**src/rtl/nd_2to1_arb_pkg.sv**
```systemverilog
// Shared types and defaults for the 2-to-1 message merger.
// State encodings, size defaults and the round-robin pick helper.
package nd_2to1_arb_pkg;

   localparam logic NS_ON  = 1'b1;
   localparam logic NS_OFF = 1'b0;

   localparam int NS_MESSAGE_FIFO_SIZE = 4;
   localparam int NS_ADDRESS_SIZE      = 8;
   localparam int NS_DATA_SIZE         = 8;

   typedef enum logic [1:0] {
      NS_ARB_IDLE     = 2'd0,
      NS_ARB_WAIT_ACK = 2'd1,
      NS_ARB_WAIT_REL = 2'd2
   } arb_state_e;

   // 1 selects FIFO 1; on a tie the side not granted last wins
   function automatic logic rr_pick(
      input logic ne0,
      input logic ne1,
      input logic last
   );
      logic pick;
      pick = NS_OFF;
      if (ne0 && ne1) begin
         pick = ~last;
      end else if (ne1) begin
         pick = NS_ON;
      end
      return pick;
   endfunction

endpackage

```
**src/rtl/nd_2to1_arb_if.sv**
```systemverilog
// 4-phase request/acknowledge message channel.
// The master owns the message and req; the slave owns ack.
interface nd_chan_if
   import nd_2to1_arb_pkg::*;
#(
   parameter int ASZ = NS_ADDRESS_SIZE,
   parameter int DSZ = NS_DATA_SIZE
);

   logic [ASZ-1:0] src;
   logic [ASZ-1:0] dst;
   logic [DSZ-1:0] dat;
   logic           req;
   logic           ack;

   modport master (
      output src,
      output dst,
      output dat,
      output req,
      input  ack
   );

   modport slave (
      input  src,
      input  dst,
      input  dat,
      input  req,
      output ack
   );

endinterface

```
**src/rtl/nd_2to1_arb_fifo.sv**
```systemverilog
// Per-input message FIFO with occupancy count.
// Pointers wrap modulo FSZ; the count is one bit wider.
module nd_msg_fifo
   import nd_2to1_arb_pkg::*;
#(
   parameter int FSZ = NS_MESSAGE_FIFO_SIZE,
   parameter int ASZ = NS_ADDRESS_SIZE,
   parameter int DSZ = NS_DATA_SIZE
) (
   input  logic                 clk,
   input  logic                 rst_n,
   input  logic                 push,
   input  logic [2*ASZ+DSZ-1:0] push_msg,
   input  logic                 pop,
   output logic                 full,
   output logic                 empty,
   output logic [2*ASZ+DSZ-1:0] head
);

   localparam int MSZ = 2*ASZ + DSZ;
   localparam int PW  = $clog2(FSZ);

   localparam logic [PW-1:0] PTR_ONE = PW'(1);
   localparam logic [PW:0]   CNT_ONE = (PW+1)'(1);
   localparam logic [PW:0]   CNT_MAX = (PW+1)'(FSZ);

   logic [MSZ-1:0] mem_q [FSZ];

   logic [PW-1:0] wptr_q;
   logic [PW-1:0] wptr_d;
   logic [PW-1:0] rptr_q;
   logic [PW-1:0] rptr_d;
   logic [PW:0]   cnt_q;
   logic [PW:0]   cnt_d;

   logic do_push;
   logic do_pop;

   assign full  = (cnt_q == CNT_MAX);
   assign empty = (cnt_q == '0);
   assign head  = mem_q[rptr_q];

   always_comb begin
      do_push = push && !full;
      do_pop  = pop && !empty;
      wptr_d  = wptr_q;
      rptr_d  = rptr_q;
      cnt_d   = cnt_q;
      if (do_push) begin
         wptr_d = wptr_q + PTR_ONE;
      end
      if (do_pop) begin
         rptr_d = rptr_q + PTR_ONE;
      end
      unique case ({do_push, do_pop})
         2'b10:   cnt_d = cnt_q + CNT_ONE;
         2'b01:   cnt_d = cnt_q - CNT_ONE;
         default: cnt_d = cnt_q;
      endcase
   end

   always_ff @(posedge clk) begin
      if (!rst_n) begin
         wptr_q <= '0;
         rptr_q <= '0;
         cnt_q  <= '0;
      end else begin
         wptr_q <= wptr_d;
         rptr_q <= rptr_d;
         cnt_q  <= cnt_d;
      end
   end

   // Storage needs no reset: the count alone decides what is valid
   always_ff @(posedge clk) begin
      if (do_push) begin
         mem_q[wptr_q] <= push_msg;
      end
   end

endmodule

```
**src/rtl/nd_2to1_arb.sv**
```systemverilog
// Two-input message merger: per-input FIFOs feeding one
// outbound 4-phase channel under round-robin arbitration.
module nd_2to1_arb
   import nd_2to1_arb_pkg::*;
#(
   parameter int FSZ = NS_MESSAGE_FIFO_SIZE,
   parameter int ASZ = NS_ADDRESS_SIZE,
   parameter int DSZ = NS_DATA_SIZE
) (
   input  logic      i_clk,
   input  logic      reset,
   output logic      ready,
   nd_chan_if.slave  rcv0,
   nd_chan_if.slave  rcv1,
   nd_chan_if.master snd0
);

   localparam int MSZ = 2*ASZ + DSZ;

   logic       ready_q;
   logic       ready_d;
   logic       ack0_q;
   logic       ack0_d;
   logic       ack1_q;
   logic       ack1_d;
   logic       req_q;
   logic       req_d;
   logic       last_q;
   logic       last_d;
   arb_state_e state_q;
   arb_state_e state_d;

   logic [MSZ-1:0] msg_q;
   logic [MSZ-1:0] msg_d;

   logic           push0;
   logic           push1;
   logic           pop0;
   logic           pop1;
   logic           full0;
   logic           full1;
   logic           empty0;
   logic           empty1;
   logic           gnt1;
   logic [MSZ-1:0] in0;
   logic [MSZ-1:0] in1;
   logic [MSZ-1:0] head0;
   logic [MSZ-1:0] head1;

   assign in0 = {rcv0.src, rcv0.dst, rcv0.dat};
   assign in1 = {rcv1.src, rcv1.dst, rcv1.dat};

   nd_msg_fifo #(
      .FSZ (FSZ),
      .ASZ (ASZ),
      .DSZ (DSZ)
   ) u_fifo0 (
      .clk      (i_clk),
      .rst_n    (reset),
      .push     (push0),
      .push_msg (in0),
      .pop      (pop0),
      .full     (full0),
      .empty    (empty0),
      .head     (head0)
   );

   nd_msg_fifo #(
      .FSZ (FSZ),
      .ASZ (ASZ),
      .DSZ (DSZ)
   ) u_fifo1 (
      .clk      (i_clk),
      .rst_n    (reset),
      .push     (push1),
      .push_msg (in1),
      .pop      (pop1),
      .full     (full1),
      .empty    (empty1),
      .head     (head1)
   );

   always_comb begin
      ready_d = NS_ON;
      ack0_d  = ack0_q;
      ack1_d  = ack1_q;
      req_d   = req_q;
      last_d  = last_q;
      state_d = state_q;
      msg_d   = msg_q;
      push0   = NS_OFF;
      push1   = NS_OFF;
      pop0    = NS_OFF;
      pop1    = NS_OFF;
      gnt1    = rr_pick(!empty0, !empty1, last_q);

      // The first cycle out of reset only raises ready
      if (ready_q) begin
         unique case (1'b1)
            (rcv0.req && !ack0_q && !full0): begin
               push0  = NS_ON;
               ack0_d = NS_ON;
            end
            (!rcv0.req && ack0_q): ack0_d = NS_OFF;
            default: ;
         endcase

         unique case (1'b1)
            (rcv1.req && !ack1_q && !full1): begin
               push1  = NS_ON;
               ack1_d = NS_ON;
            end
            (!rcv1.req && ack1_q): ack1_d = NS_OFF;
            default: ;
         endcase

         unique case (state_q)
            NS_ARB_IDLE: begin
               if (!empty0 || !empty1) begin
                  pop0    = !gnt1;
                  pop1    = gnt1;
                  msg_d   = gnt1 ? head1 : head0;
                  last_d  = gnt1;
                  req_d   = NS_ON;
                  state_d = NS_ARB_WAIT_ACK;
               end
            end
            NS_ARB_WAIT_ACK: begin
               if (snd0.ack) begin
                  req_d   = NS_OFF;
                  state_d = NS_ARB_WAIT_REL;
               end
            end
            NS_ARB_WAIT_REL: begin
               if (!snd0.ack) begin
                  state_d = NS_ARB_IDLE;
               end
            end
            default: state_d = NS_ARB_IDLE;
         endcase
      end
   end

   // last_q resets to 1 so FIFO 0 wins the first tie
   always_ff @(posedge i_clk) begin
      if (!reset) begin
         ready_q <= NS_OFF;
         ack0_q  <= NS_OFF;
         ack1_q  <= NS_OFF;
         req_q   <= NS_OFF;
         last_q  <= NS_ON;
         state_q <= NS_ARB_IDLE;
         msg_q   <= '0;
      end else begin
         ready_q <= ready_d;
         ack0_q  <= ack0_d;
         ack1_q  <= ack1_d;
         req_q   <= req_d;
         last_q  <= last_d;
         state_q <= state_d;
         msg_q   <= msg_d;
      end
   end

   assign ready    = ready_q;
   assign rcv0.ack = ack0_q;
   assign rcv1.ack = ack1_q;
   assign snd0.req = req_q;
   assign {snd0.src, snd0.dst, snd0.dat} = msg_q;

endmodule
```
**src/flat_wrapper.sv**
```systemverilog
// flat-port wrapper written by rule: the top's interface ports become plain ports
module nd_2to1_arb_flat import nd_2to1_arb_pkg::*;
#(
   parameter int FSZ = NS_MESSAGE_FIFO_SIZE,
   parameter int ASZ = NS_ADDRESS_SIZE,
   parameter int DSZ = NS_DATA_SIZE
)
  (i_clk, reset, ready, rcv0_src, rcv0_dst, rcv0_dat, rcv0_req, rcv0_ack, rcv1_src, rcv1_dst, rcv1_dat, rcv1_req, rcv1_ack, snd0_src, snd0_dst, snd0_dat, snd0_req, snd0_ack);
  nd_chan_if #(.ASZ(ASZ), .DSZ(DSZ)) rcv0_i ();
  nd_chan_if #(.ASZ(ASZ), .DSZ(DSZ)) rcv1_i ();
  nd_chan_if #(.ASZ(ASZ), .DSZ(DSZ)) snd0_i ();
  input  logic i_clk;
  input  logic reset;
  output logic ready;
  input wire logic [$bits(rcv0_i.src)-1:0] rcv0_src;
  input wire logic [$bits(rcv0_i.dst)-1:0] rcv0_dst;
  input wire logic [$bits(rcv0_i.dat)-1:0] rcv0_dat;
  input wire logic [$bits(rcv0_i.req)-1:0] rcv0_req;
  output wire logic [$bits(rcv0_i.ack)-1:0] rcv0_ack;
  input wire logic [$bits(rcv1_i.src)-1:0] rcv1_src;
  input wire logic [$bits(rcv1_i.dst)-1:0] rcv1_dst;
  input wire logic [$bits(rcv1_i.dat)-1:0] rcv1_dat;
  input wire logic [$bits(rcv1_i.req)-1:0] rcv1_req;
  output wire logic [$bits(rcv1_i.ack)-1:0] rcv1_ack;
  output wire logic [$bits(snd0_i.src)-1:0] snd0_src;
  output wire logic [$bits(snd0_i.dst)-1:0] snd0_dst;
  output wire logic [$bits(snd0_i.dat)-1:0] snd0_dat;
  output wire logic [$bits(snd0_i.req)-1:0] snd0_req;
  input wire logic [$bits(snd0_i.ack)-1:0] snd0_ack;
  assign rcv0_i.src = rcv0_src;
  assign rcv0_i.dst = rcv0_dst;
  assign rcv0_i.dat = rcv0_dat;
  assign rcv0_i.req = rcv0_req;
  assign rcv0_ack = rcv0_i.ack;
  assign rcv1_i.src = rcv1_src;
  assign rcv1_i.dst = rcv1_dst;
  assign rcv1_i.dat = rcv1_dat;
  assign rcv1_i.req = rcv1_req;
  assign rcv1_ack = rcv1_i.ack;
  assign snd0_src = snd0_i.src;
  assign snd0_dst = snd0_i.dst;
  assign snd0_dat = snd0_i.dat;
  assign snd0_req = snd0_i.req;
  assign snd0_i.ack = snd0_ack;
  nd_2to1_arb #(.FSZ(FSZ), .ASZ(ASZ), .DSZ(DSZ)) u_core (.i_clk(i_clk), .reset(reset), .ready(ready), .rcv0(rcv0_i), .rcv1(rcv1_i), .snd0(snd0_i));
endmodule
```
**config.mk**
```make
export PLATFORM = ihp-sg13g2
export DESIGN_NAME = nd_2to1_arb_flat
export DESIGN_NICKNAME = d
export VERILOG_FILES = /design/src/rtl/nd_2to1_arb_pkg.sv /design/src/rtl/nd_2to1_arb_if.sv /design/src/rtl/nd_2to1_arb_fifo.sv /design/src/rtl/nd_2to1_arb.sv /design/src/flat_wrapper.sv
export SDC_FILE = /design/constraint.sdc
export NUM_CORES = 1
export LEC_CHECK = 0
export ABC_AREA = 1
export BUFFER_PORTS_ARGS = -buffer_cell sg13g2_buf_2
export CAP_MARGIN = 30
export CELL_PAD_IN_SITES_DETAIL_PLACEMENT = 1
export CELL_PAD_IN_SITES_GLOBAL_PLACEMENT = 2
export CORE_MARGIN = 24
export CORE_UTILIZATION = 40
export CTS_CLUSTER_DIAMETER = 60
export CTS_CLUSTER_SIZE = 7
export DETAILED_ROUTE_END_ITERATION = 10
export GPL_ROUTABILITY_DRIVEN = 0
export PLACE_DENSITY = 0.87
export SLEW_MARGIN = 20
export SYNTH_ARGS = -nofsm -noshare
export SYNTH_HDL_FRONTEND = slang
export SYNTH_SLANG_ARGS = --single-unit
```
**constraint.sdc**
```tcl
create_clock -name i_clk -period 1.51 [get_ports i_clk]
set_clock_uncertainty 0.1 [all_clocks]
set_input_delay 0.2265 -clock i_clk [delete_from_list [all_inputs] [get_ports i_clk]]
set_output_delay 0.2265 -clock i_clk [all_outputs]
set_load 0.05 [all_outputs]
```
==> impl_metrics.yaml, run 1 <==
route:
  drtIter0Drc: 413
  wl_metal3_um: 17890
  postRouteAntennaNets: 0
  wl_metal4_um: 652
  wire_per_inst_um: 25.06
  first_pass_iters: 4
  via_per_inst: 5.447
  drc: 0
  routed_wl_um: 43600
  wl_metal2_um: 25060
  via_count: 9477
clock_network:
  cts_buffers: 47
  clock-sinks: 241
  cts_tree: "done"
  cts_root_buffer: "buf_8"
  path_clk_slew_ns: 0.02
  h-tree-depth: 3
  clock_path_buffers: 3
  insertion_delay_ns: 0.31
grt:
  grt_usage_pct: 7.693
  grt_pass1_wl_um: 67620
  grt_start_max_net_pins: 9
  first_global_vias: 9992
  overflow: 0
  antenna_found_initial: 0
floorplanning:
  nWellTaps: 0
  io_pins: 81
  row_count: 58
  start_util_pct: 41.13
  die_x_um: 273.0
  die_h_um: 273.0
  die_area_um2: 74550
  core-area_um2: 49250
place:
  dpl-instance-area_um2: 23370
  dp_slack_ns: 0.02369
  dp_hpwl_um: 33380
  numPortBuffers: 80
flow_run:
  cap_violations: 0
critical_path:
  slowest_stage: "dfrbpq_2"
  worstPathArrival_ns: 1.49
  worstSetupEndpointType: "flip-flop"
  path_class: "reg2reg"
  ff2ff_setup_slack_ns: 0.09
  cp.required_ns: 1.58
  worstPathCellList: "nor2_2 > nand2_1 > nand3_1 > nor2_2 > inv_2 > nor2_2 > nand2_2 > buf_4 > buf_4 > o21ai_1"
  cpPeakStageDelay_ns: 0.20
  crit_path_frequent_cell: "nor2_2"
  start_kind: "flip-flop"
  path_max_fanout: 8
timing:
  rsz0062_at_grt: "true"
  drv_fanout: 0
  hold_viol: 0
  setup_viol: 0
  slew_viol_final: 0
  tightest_slew_ns: 0.2546
  fin_crit_ns: 1.419
  fmax_mhz: 704.7
  whs_ns: 0.04995
  max_slew_margin_pct: 89.85
  layout_setup_ws_ns: 0.09098
  fin_crit_sh_pct: 93.98
synth:
  yosys_warnings: 1
  synth_comb_area_leader: "compound AO/OA/AOI/OAI gates"
  syn_area_per_cell_um2: 15.90
  synth-seq-cells: 241
  yosysUniqueCellTypes: 27
  syn_inst: 1274
  synth_mux_area_share_pct: 0
  ys_seq_area_share_pct: 58.28
  synth_simple_gate_area_share_pct: 13.97
  synth_area_um2: 20260
  synth_xor_xnor_area_share_pct: 0.2150
  synth-compound-area-share_pct: 19.69
finish:
  final_area_um2: 25730
  diodes: 0
  nets: 1779
  drive_above_1_share_pct: 12.41
  syn_to_final_growth_pct: 27.03
power:
  irDropWorstVdd_v: 0.01162
  power_w: 0.02359
  cellPowerDensity_nw_per_um2: 916.7
  power_leakage_nw: 1449
worst_hold_path:
  hold_path.class: "in2reg"
run_status:
  outcome: "complete, no violations"
==> metrics by stage <==
step	cells	utilization, %	setup TNS [ns]
after floorplan	1514	-	0
after global placement	1661	47.44	0
after detailed placement	1662	47.46	0
after CTS	1726	51.89	0
after global routing	1740	52.25	-0.5074
final	1740	52.25	0
==> cell type report <==
type / instances / area [um^2]
Fill cell: 3366 / 23520
Tie cell: 241 / 1749
Clock inverter: 11 / 68.95
Multi-Input combinational cell: 806 / 6878
Sequential cell: 241 / 11810
Inverter: 138 / 760.2
Clock buffer: 52 / 2097
Timing Repair Buffer: 251 / 2370
==> cell usage in the layout (no fill, tap or decap), types with 23 or more instances in the layout <==
master    instances
buf_8            25
inv_1           139
a21oi_1         101
a22oi_1          23
buf_16           40
tiehi           241
nand2_1         265
buf_1           111
dfrbpq_1        239
nor2_1           48
buf_2           108
o21ai_1         301
==> report_power, final <==
| part | switching (W) | internal (W) | total, W |
|---|---|---|---|
| Combinational | 0.00320 | 0.00178 | 0.00498 |
| Clock | 0.00213 | 0.00444 | 0.00657 |
| Sequential | 0.000749 | 0.0113 | 0.0120 |
| Total | 0.00608 | 0.0175 | 0.0236 |
==> worst max-delay path, delay by kind of cell (launching register included) <==
kind,cells,cell delay (ns)
buffers and inverters,3,0.29
AOI/OAI and AO/OA,1,0.10
and+or+nand+nor,6,0.60
DFF,1,0.20
==> path summary, 6_finish.rpt <==
path                               from                          end  cells past startpoint
max             u_core.u_fifo1.cnt_q[0]  u_core.u_fifo1.mem_q[1][18]                     10
min                            snd0_ack            u_core.state_q[1]                      3
max reg2reg     u_core.u_fifo1.cnt_q[0]  u_core.u_fifo1.mem_q[1][18]                     10
min reg2reg  u_core.u_fifo1.mem_q[2][9]   u_core.u_fifo1.mem_q[2][9]                      2
==> flip-flops by register name, summed over array words and instances, names as in the netlist, named ones only <==
register,flops
u_core.u_fifo0.rptr_q,2
u_core.u_fifo1.wptr_q,2
u_core.ready,1
u_core.snd0.req,1
u_core.u_fifo0.wptr_q,2
u_core.u_fifo1.cnt_q,3
u_core.u_fifo1.rptr_q,2
u_core.rcv0.ack,1
u_core.msg_q,24
u_core.u_fifo0.cnt_q,3
u_core.rcv1.ack,1
u_core.u_fifo0.mem_q,96
u_core.last_q,1
u_core.u_fifo1.mem_q,96
u_core.state_q,2
==> timing repair <==
action / CTS / global route
setup buffers: 0 / 14
endpoints found under the hold margin: 1 / 0
hold buffers: 1 / 0
gates resized for setup: 0 / 22
endpoints found under the setup margin: 0 / 105
==> layer usage <==
| metal | vias up | share of wire [%] | track usage [%] |
|---|---|---|---|
| Metal4 | 0 | 1.5 | 0 |
| Metal1 | 5060 | - | - |
| Metal3 | 109 | 41 | 11.53 |
| Metal5 | - | 0 | 0 |
| Metal2 | 4308 | 57 | 20.13 |
==> synthesized netlist by cell type (all sizes together) <==
cell type	n	area, um^2
a21oi	101	916.3
and2	1	9.072
nand3	14	127.0
a22oi	23	249.5
xor2	1	14.52
inv	138	760.2
tiehi	1	7.258
xnor2	2	29.03
a221oi	2	29.03
a21o	5	63.50
nand2b	11	99.79
nor2b	5	48.99
o21ai	301	2731
nand3b	1	12.70
nor2	53	402.8
nand2	270	1978
nand4	4	43.55
dfrbpq	241	11810
nor3	12	108.9
buf	88	820.1
==> logic make-up after synthesis <==
| kind of cell | Yosys count |
|---|---|
| xor+xnor | 3 |
| other cells | 1 |
| buf+inv | 226 |
| simple gates | 371 |
| compound gates | 432 |
| flops | 241 |
Power figures use the tool's default switching activity.
==> inputs of run 2 (changes only) <==
--- a/config.mk
+++ b/config.mk
@@ -11,12 +11,12 @@
 export CELL_PAD_IN_SITES_DETAIL_PLACEMENT = 1
 export CELL_PAD_IN_SITES_GLOBAL_PLACEMENT = 2
 export CORE_MARGIN = 24
-export CORE_UTILIZATION = 40
+export CORE_UTILIZATION = 36
 export CTS_CLUSTER_DIAMETER = 60
 export CTS_CLUSTER_SIZE = 7
 export DETAILED_ROUTE_END_ITERATION = 10
 export GPL_ROUTABILITY_DRIVEN = 0
-export PLACE_DENSITY = 0.87
+export PLACE_DENSITY = 0.83
 export SLEW_MARGIN = 20
 export SYNTH_ARGS = -nofsm -noshare
 export SYNTH_HDL_FRONTEND = slang
==> constraint.sdc (replaced) <==
create_clock -name i_clk -period 1.3 [get_ports i_clk]
set_clock_uncertainty 0.1 [all_clocks]
set_input_delay 0.195 -clock i_clk [delete_from_list [all_inputs] [get_ports i_clk]]
set_output_delay 0.195 -clock i_clk [all_outputs]
set_load 0.05 [all_outputs]
==> run 2 against run 1 <==
Against the previous run:
- the run now ends with negative setup slack unresolved
- sequential share of layout area fell by 2.1 points
- clock power rose by 19%
- core utilization fell by 3.7 points
- global-route usage fell by 0.81 points
- critical endpoint is now u_core.u_fifo1.mem_q[2][21]
- largest cell class unchanged
- largest power group unchanged
==> impl_metrics.yaml, run 2 (same netlist as run 1, synthesis figures left out) <==
timing:
  hold_viol: 0
  fmax_mhz: 725.6
  drv_fanout: 0
  fin_crit_sh_pct: 106.0
  slew_viol_final: 0
  rsz0062_at_grt: "true"
  tightest_slew_ns: 0.2649
  setup_viol: 28
  layout_setup_ws_ns: -0.07822
  fin_crit_ns: 1.378
  max_slew_margin_pct: 89.44
floorplanning:
  die_area_um2: 81350
  start_util_pct: 36.45
  die_h_um: 285.2
  row_count: 62
  io_pins: 81
  die_x_um: 285.2
  core-area_um2: 55570
  nWellTaps: 0
route:
  top_layer: "Metal4"
  routed_wl_um: 43620
  wire_per_inst_um: 24.62
  via_count: 9418
  first_pass_iters: 4
  wl_metal4_um: 555
  drtIter0Drc: 320
  wl_metal2_um: 24760
  wl_metal3_um: 18300
  via_per_inst: 5.315
  postRouteAntennaNets: 0
  drc: 0
critical_path:
  path_max_fanout: 8
  path_class: "reg2reg"
  worstPathArrival_ns: 1.45
  r2r_cells: 10
  ff2ff_setup_slack_ns: -0.08
  r2r_end: "u_core.u_fifo1.mem_q[2][21]"
  r2r-start: "u_core.u_fifo1.cnt_q[1]"
  startpoint: "u_core.u_fifo1.cnt_q[1]"
  cp.required_ns: 1.37
  crit_end: "u_core.u_fifo1.mem_q[2][21]"
  start_kind: "flip-flop"
  worstSetupEndpointType: "flip-flop"
finish:
  syn_to_final_growth_pct: 33.09
  final_common_cell: "o21ai_1"
  final_util_pct: 48.52
  reg_top3: "u_core.u_fifo0.mem_q (96), u_core.u_fifo1.mem_q (96), u_core.msg_q (24)"
  nets: 1813
  drive_above_1_share_pct: 18.00
  diodes: 0
  layout_common_cells: "301 x o21ai_1, 242 x nand2_1, 241 x tiehi"
  fill_cells: 3803
  finalNonFillerCells: 1772
power:
  irDropWorstVdd_v: 0.04002
  cellPowerDensity_nw_per_um2: 1066
  power_leakage_nw: 1793
flow_run:
  cap_violations: 0
worst_hold_path:
  hold_path.class: "in2reg"
grt:
  grt_usage_pct: 6.885
  antenna_found_initial: 0
  overflow: 0
  grt_pass1_wl_um: 66710
  first_global_vias: 10220
  grt_start_max_net_pins: 9
clock_network:
  path_clk_slew_ns: 0.02
  h-tree-depth: 3
  cts_tree: "done"
  clock-sinks: 241
  cts_buffers: 49
  clock_path_buffers: 3
  cts_root_buffer: "buf_8"
  insertion_delay_ns: 0.31
run_status:
  violations: "negative setup slack"
  outcome: "finished with violations"
place:
  dp_hpwl_um: 33170
  numPortBuffers: 80
  place_inst: 1678
[run 2: cell types whose count changed in the layout (fill, tap and decap cells not counted), sizes merged]
cell         before  now
buf             302  335
inv             149  147
dlygate4sd3       1    2
[run 2: layer usage]
layer,vias up,GRT usage (%)
Metal3,66,10.87
Metal2,4219,17.32
Metal5,-,0
Metal1,5133,-
Metal4,0,0
[run 2: worst max-delay path, stage by stage (launching register included)]
cell      delay (ns)
dfrbpq_2        0.18
nor2_2          0.05
nand2_2         0.03
nand3_1         0.10
nor2_2          0.14
buf_1           0.10
nand3_1         0.14
buf_2           0.14
buf_8           0.09
buf_16          0.07
o21ai_1         0.10
[run 2: power breakdown]
| part | total [W] | switching [W] | internal, W |
|---|---|---|---|
| Clock | 0.00781 | 0.00253 | 0.00528 |
| Sequential | 0.0141 | 0.000868 | 0.0132 |
| Combinational | 0.00686 | 0.00404 | 0.00282 |
| Total | 0.0287 | 0.00744 | 0.0213 |
[run 2: worst min path at each step]
stage                                    start                           to  cells past startpoint
finish                             rcv1_dst[0]   u_core.u_fifo1.mem_q[3][8]                      3
CTS                                rcv0_dst[3]  u_core.u_fifo0.mem_q[0][11]                      3
global route                       rcv1_dst[0]   u_core.u_fifo1.mem_q[3][8]                      3
global placement    u_core.u_fifo1.mem_q[3][4]   u_core.u_fifo1.mem_q[3][4]                      2
detailed placement  u_core.u_fifo1.mem_q[3][3]   u_core.u_fifo1.mem_q[3][3]                      2
floorplan                                reset                 u_core.ready                      0
[run 2: per-stage QoR]
stage                     hold slack [ns]  TNS [ns]  setup WS (ns)  total power, W  instance area (um^2)
final                             0.02929   -0.7965       -0.07822         0.02874                 26960
after global routing             0.008680    -12.37        -0.1742         0.03005                 26960
after CTS                        0.008223  -0.09494       -0.01566         0.02796                 26040
after detailed placement           0.1809   -0.8267       -0.08301         0.02003                 23620
after global placement             0.1760   -0.1437       -0.05940         0.01980                 23620
after floorplan                    0.1271         0        0.03717         0.01756                 22000
[run 2: cell type report]
class	instances	area, um^2	area share [%]
Timing Repair Buffer	283	3378	12.53
Sequential cell	241	11820	43.83
Clock inverter	9	76.20	0.2826
Tie cell	241	1749	6.487
Clock buffer	54	2145	7.954
Inverter	138	794.7	2.948
Multi-Input combinational cell	806	7002	25.97
[run 2: repair_timing]
action | 4_1_cts | 5_1_grt
setup buffers | 13 | 18
hold endpoints to repair | 6 | 0
setup endpoints to repair | 47 | 171
resized for setup | 11 | 127
hold buffers | 2 | 0
pin swaps | 6 | 30
==> inputs of run 3 (changes only) <==
--- a/config.mk
+++ b/config.mk
@@ -11,13 +11,14 @@
 export CELL_PAD_IN_SITES_DETAIL_PLACEMENT = 1
 export CELL_PAD_IN_SITES_GLOBAL_PLACEMENT = 2
 export CORE_MARGIN = 24
-export CORE_UTILIZATION = 36
+export CORE_UTILIZATION = 35
 export CTS_CLUSTER_DIAMETER = 60
 export CTS_CLUSTER_SIZE = 7
 export DETAILED_ROUTE_END_ITERATION = 10
 export GPL_ROUTABILITY_DRIVEN = 0
-export PLACE_DENSITY = 0.83
+export PLACE_DENSITY = 0.78
 export SLEW_MARGIN = 20
 export SYNTH_ARGS = -nofsm -noshare
 export SYNTH_HDL_FRONTEND = slang
+export SYNTH_HIERARCHICAL = 1
 export SYNTH_SLANG_ARGS = --single-unit
==> constraint.sdc (replaced) <==
create_clock -name i_clk -period 1.75 [get_ports i_clk]
set_clock_uncertainty 0.1 [all_clocks]
set_input_delay 0.2625 -clock i_clk [delete_from_list [all_inputs] [get_ports i_clk]]
set_output_delay 0.2625 -clock i_clk [all_outputs]
set_load 0.05 [all_outputs]
==> run 3 against run 2 <==
Against the previous run:
- the run now ends clean
- global-route usage decreased by 0.15 points
- sequential power down 30%
- critical endpoint is now u_core/u_fifo1/mem_q[0][22]
- largest power group unchanged
- highest routed layer unchanged
- clock-buffer cell count is 3 lower
==> impl_metrics.yaml, run 3 <==
finish:
  syn_to_final_growth_pct: 23.85
  drive_above_1_share_pct: 11.13
  nets: 1764
  final_area_um2: 25420
  reg_top3: "u_core/u_fifo0/mem_q (96), u_core/u_fifo1/mem_q (96), u_core/msg_q (24)"
  fill_cells: 4070
  layout_common_cells: "374 x nand2_1, 241 x dfrbpq_1, 241 x tiehi"
  finalNonFillerCells: 1725
  diodes: 0
  final_common_cell: "nand2_1"
clock_network:
  insertion_delay_ns: 0.31
  h-tree-depth: 3
  cts_buffers: 48
  clock_path_buffers: 3
  clock-sinks: 241
  path_clk_slew_ns: 0.02
  cts_tree: "done"
  cts_root_buffer: "buf_8"
synth:
  yosys.area.top_type: "dfrbpq_1"
  yosysUniqueCellTypes: 24
  yosys_warnings: 6
  syn_area_per_cell_um2: 15.94
  ys_top_cells_by_area: "dfrbpq_1 58%, nand2_1 13%, o21ai_1 9.5%, a21oi_1 5.9%, inv_1 2.7%"
  ys.flop_type: "dfrbpq_1"
  synth_top_cell_area_share_pct: 57.52
  yosysMostFrequentCell: "nand2_1"
  synth_area_um2: 20530
  ys_seq_area_share_pct: 57.52
  syn_inst: 1288
  synth_common_cells: "375 x nand2_1, 241 x dfrbpq_1, 215 x o21ai_1"
  synth-seq-cells: 241
power:
  clock_power_share_pct: 30.3
  power_leakage_nw: 1985
  combPwrFrac_pct: 16.8
  power.internal_w: 0.01436
  p_sw_w: 0.004394
  switching_share_pct: 23.43
  p_seq_share_pct: 52.9
  cellPowerDensity_nw_per_um2: 737.7
  irDropWorstVdd_v: 0.01472
  power_w: 0.01875
grt:
  grt_usage_pct: 6.735
  grt_pass1_wl_um: 67290
  antenna_found_initial: 0
  grt_start_max_net_pins: 9
  overflow: 0
  first_global_vias: 9898
floorplanning:
  start_util_pct: 35.63
  io_pins: 81
  die_h_um: 290.2
  nWellTaps: 0
  row_count: 63
  die_area_um2: 84200
  core-area_um2: 57610
  die_x_um: 290.2
timing:
  drv_fanout: 0
  max_slew_margin_pct: 91.41
  hold_viol: 0
  setup_viol: 0
  fin_crit_sh_pct: 91.77
  layout_setup_ws_ns: 0.1440
  slew_viol_final: 0
  fmax_mhz: 622.7
  fin_crit_ns: 1.606
  tightest_slew_ns: 0.2154
route:
  wire_per_inst_um: 25.22
  postRouteAntennaNets: 0
  wl_metal4_um: 721
  drtIter0Drc: 291
  via_count: 9262
  wl_metal2_um: 24000
  wl_metal3_um: 18770
  first_pass_iters: 4
  routed_wl_um: 43500
  drc: 0
  top_layer: "Metal4"
  via_per_inst: 5.369
worst_hold_path:
  hold_path.class: "in2reg"
place:
  place_inst: 1658
  dp_slack_ns: 0.1101
  numPortBuffers: 80
  dpl-instance-area_um2: 23180
  dp_hpwl_um: 33820
critical_path:
  cp.required_ns: 1.82
  worstSetupEndpointType: "flip-flop"
  start_kind: "flip-flop"
  path_class: "reg2reg"
  path_max_fanout: 8
  worstPathArrival_ns: 1.68
flow_run:
  cap_violations: 0
run_status:
  outcome: "complete, no violations"
[run 3: cell families (layout without fill, tap and decap cells)]
logic type                Yosys count  in the layout  share of synthesized area, %
AOI/OAI and AO/OA                 399            399                         18.10
xor gates and xnor gates            4              4                        0.2829
buffers and inverters             190            389                         7.337
DFF                               241            241                         57.52
other                               3            241                        0.1061
and+or+nand+nor                   451            451                         16.65
[run 3: stage by stage]
| stage | util, % | setup TNS, ns | hold WS (ns) |
|---|---|---|---|
| global route | 44.13 | -0.0007436 | 0.03606 |
| global placement | 40.24 | 0 | 0.1768 |
| detailed placement | 40.24 | 0 | 0.1811 |
| floorplan | - | 0 | 0.1677 |
| CTS | 44.06 | 0 | 0.02606 |
| finish | 44.13 | 0 | 0.06064 |
[run 3: metal layers]
metal | vias to the layer above | GRT usage [%]
Metal1 | 5070 | -
Metal2 | 4121 | 16.84
Metal3 | 71 | 10.61
Metal4 | 0 | 0.1267
Metal5 | - | 0
[run 3: worst paths after layout]
kind              slack, ns                          end  cells past startpoint                        start
setup / recovery       0.14  u_core/u_fifo1/mem_q[0][22]                     12      u_core/u_fifo1/cnt_q[1]
setup reg to reg       0.14  u_core/u_fifo1/mem_q[0][22]                     12      u_core/u_fifo1/cnt_q[1]
hold reg to reg        0.19  u_core/u_fifo1/mem_q[3][14]                      2  u_core/u_fifo1/mem_q[3][14]
hold / removal         0.06            u_core/state_q[1]                      3                     snd0_ack
[run 3: area by class of cell]
cell class | count | area [um^2] | area share [%]
repair buffers | 224 | 1932 | 7.601
clock inverters | 13 | 90.72 | 0.3569
tie cells | 241 | 1749 | 6.880
inverters | 101 | 551.6 | 2.170
clock buffers | 51 | 2096 | 8.244
flip-flops and latches | 241 | 11810 | 46.44
multi-input cells | 854 | 7196 | 28.31
[run 3: worst max-delay path: stages (launching register included)]
cell	delay, ns
dfrbpq_1	0.21
nor2_2	0.08
nand2_2	0.05
inv_1	0.04
nor2_1	0.06
and3_1	0.15
inv_1	0.05
a21oi_2	0.14
nand3_1	0.12
buf_4	0.11
buf_2	0.11
buf_1	0.15
o21ai_1	0.11
[run 3: repair_timing]
action / CTS / global route
hold endpoints to repair: 1 / 0
setup buffers: 0 / 2
gates resized for setup: 0 / 3
hold buffers: 1 / 0
endpoints found under the setup margin: 0 / 25
[run 3: power by group through the flow]
stage / clock (W) / combinational, W / sequential (W)
after global placement: 0 / 0.00310 / 0.00996
after detailed placement: 0 / 0.00318 / 0.00998
after global routing: 0.00599 / 0.00358 / 0.0100
after CTS: 0.00577 / 0.00320 / 0.00993
after floorplan: 0 / 0.00193 / 0.0101
final: 0.00569 / 0.00315 / 0.00991
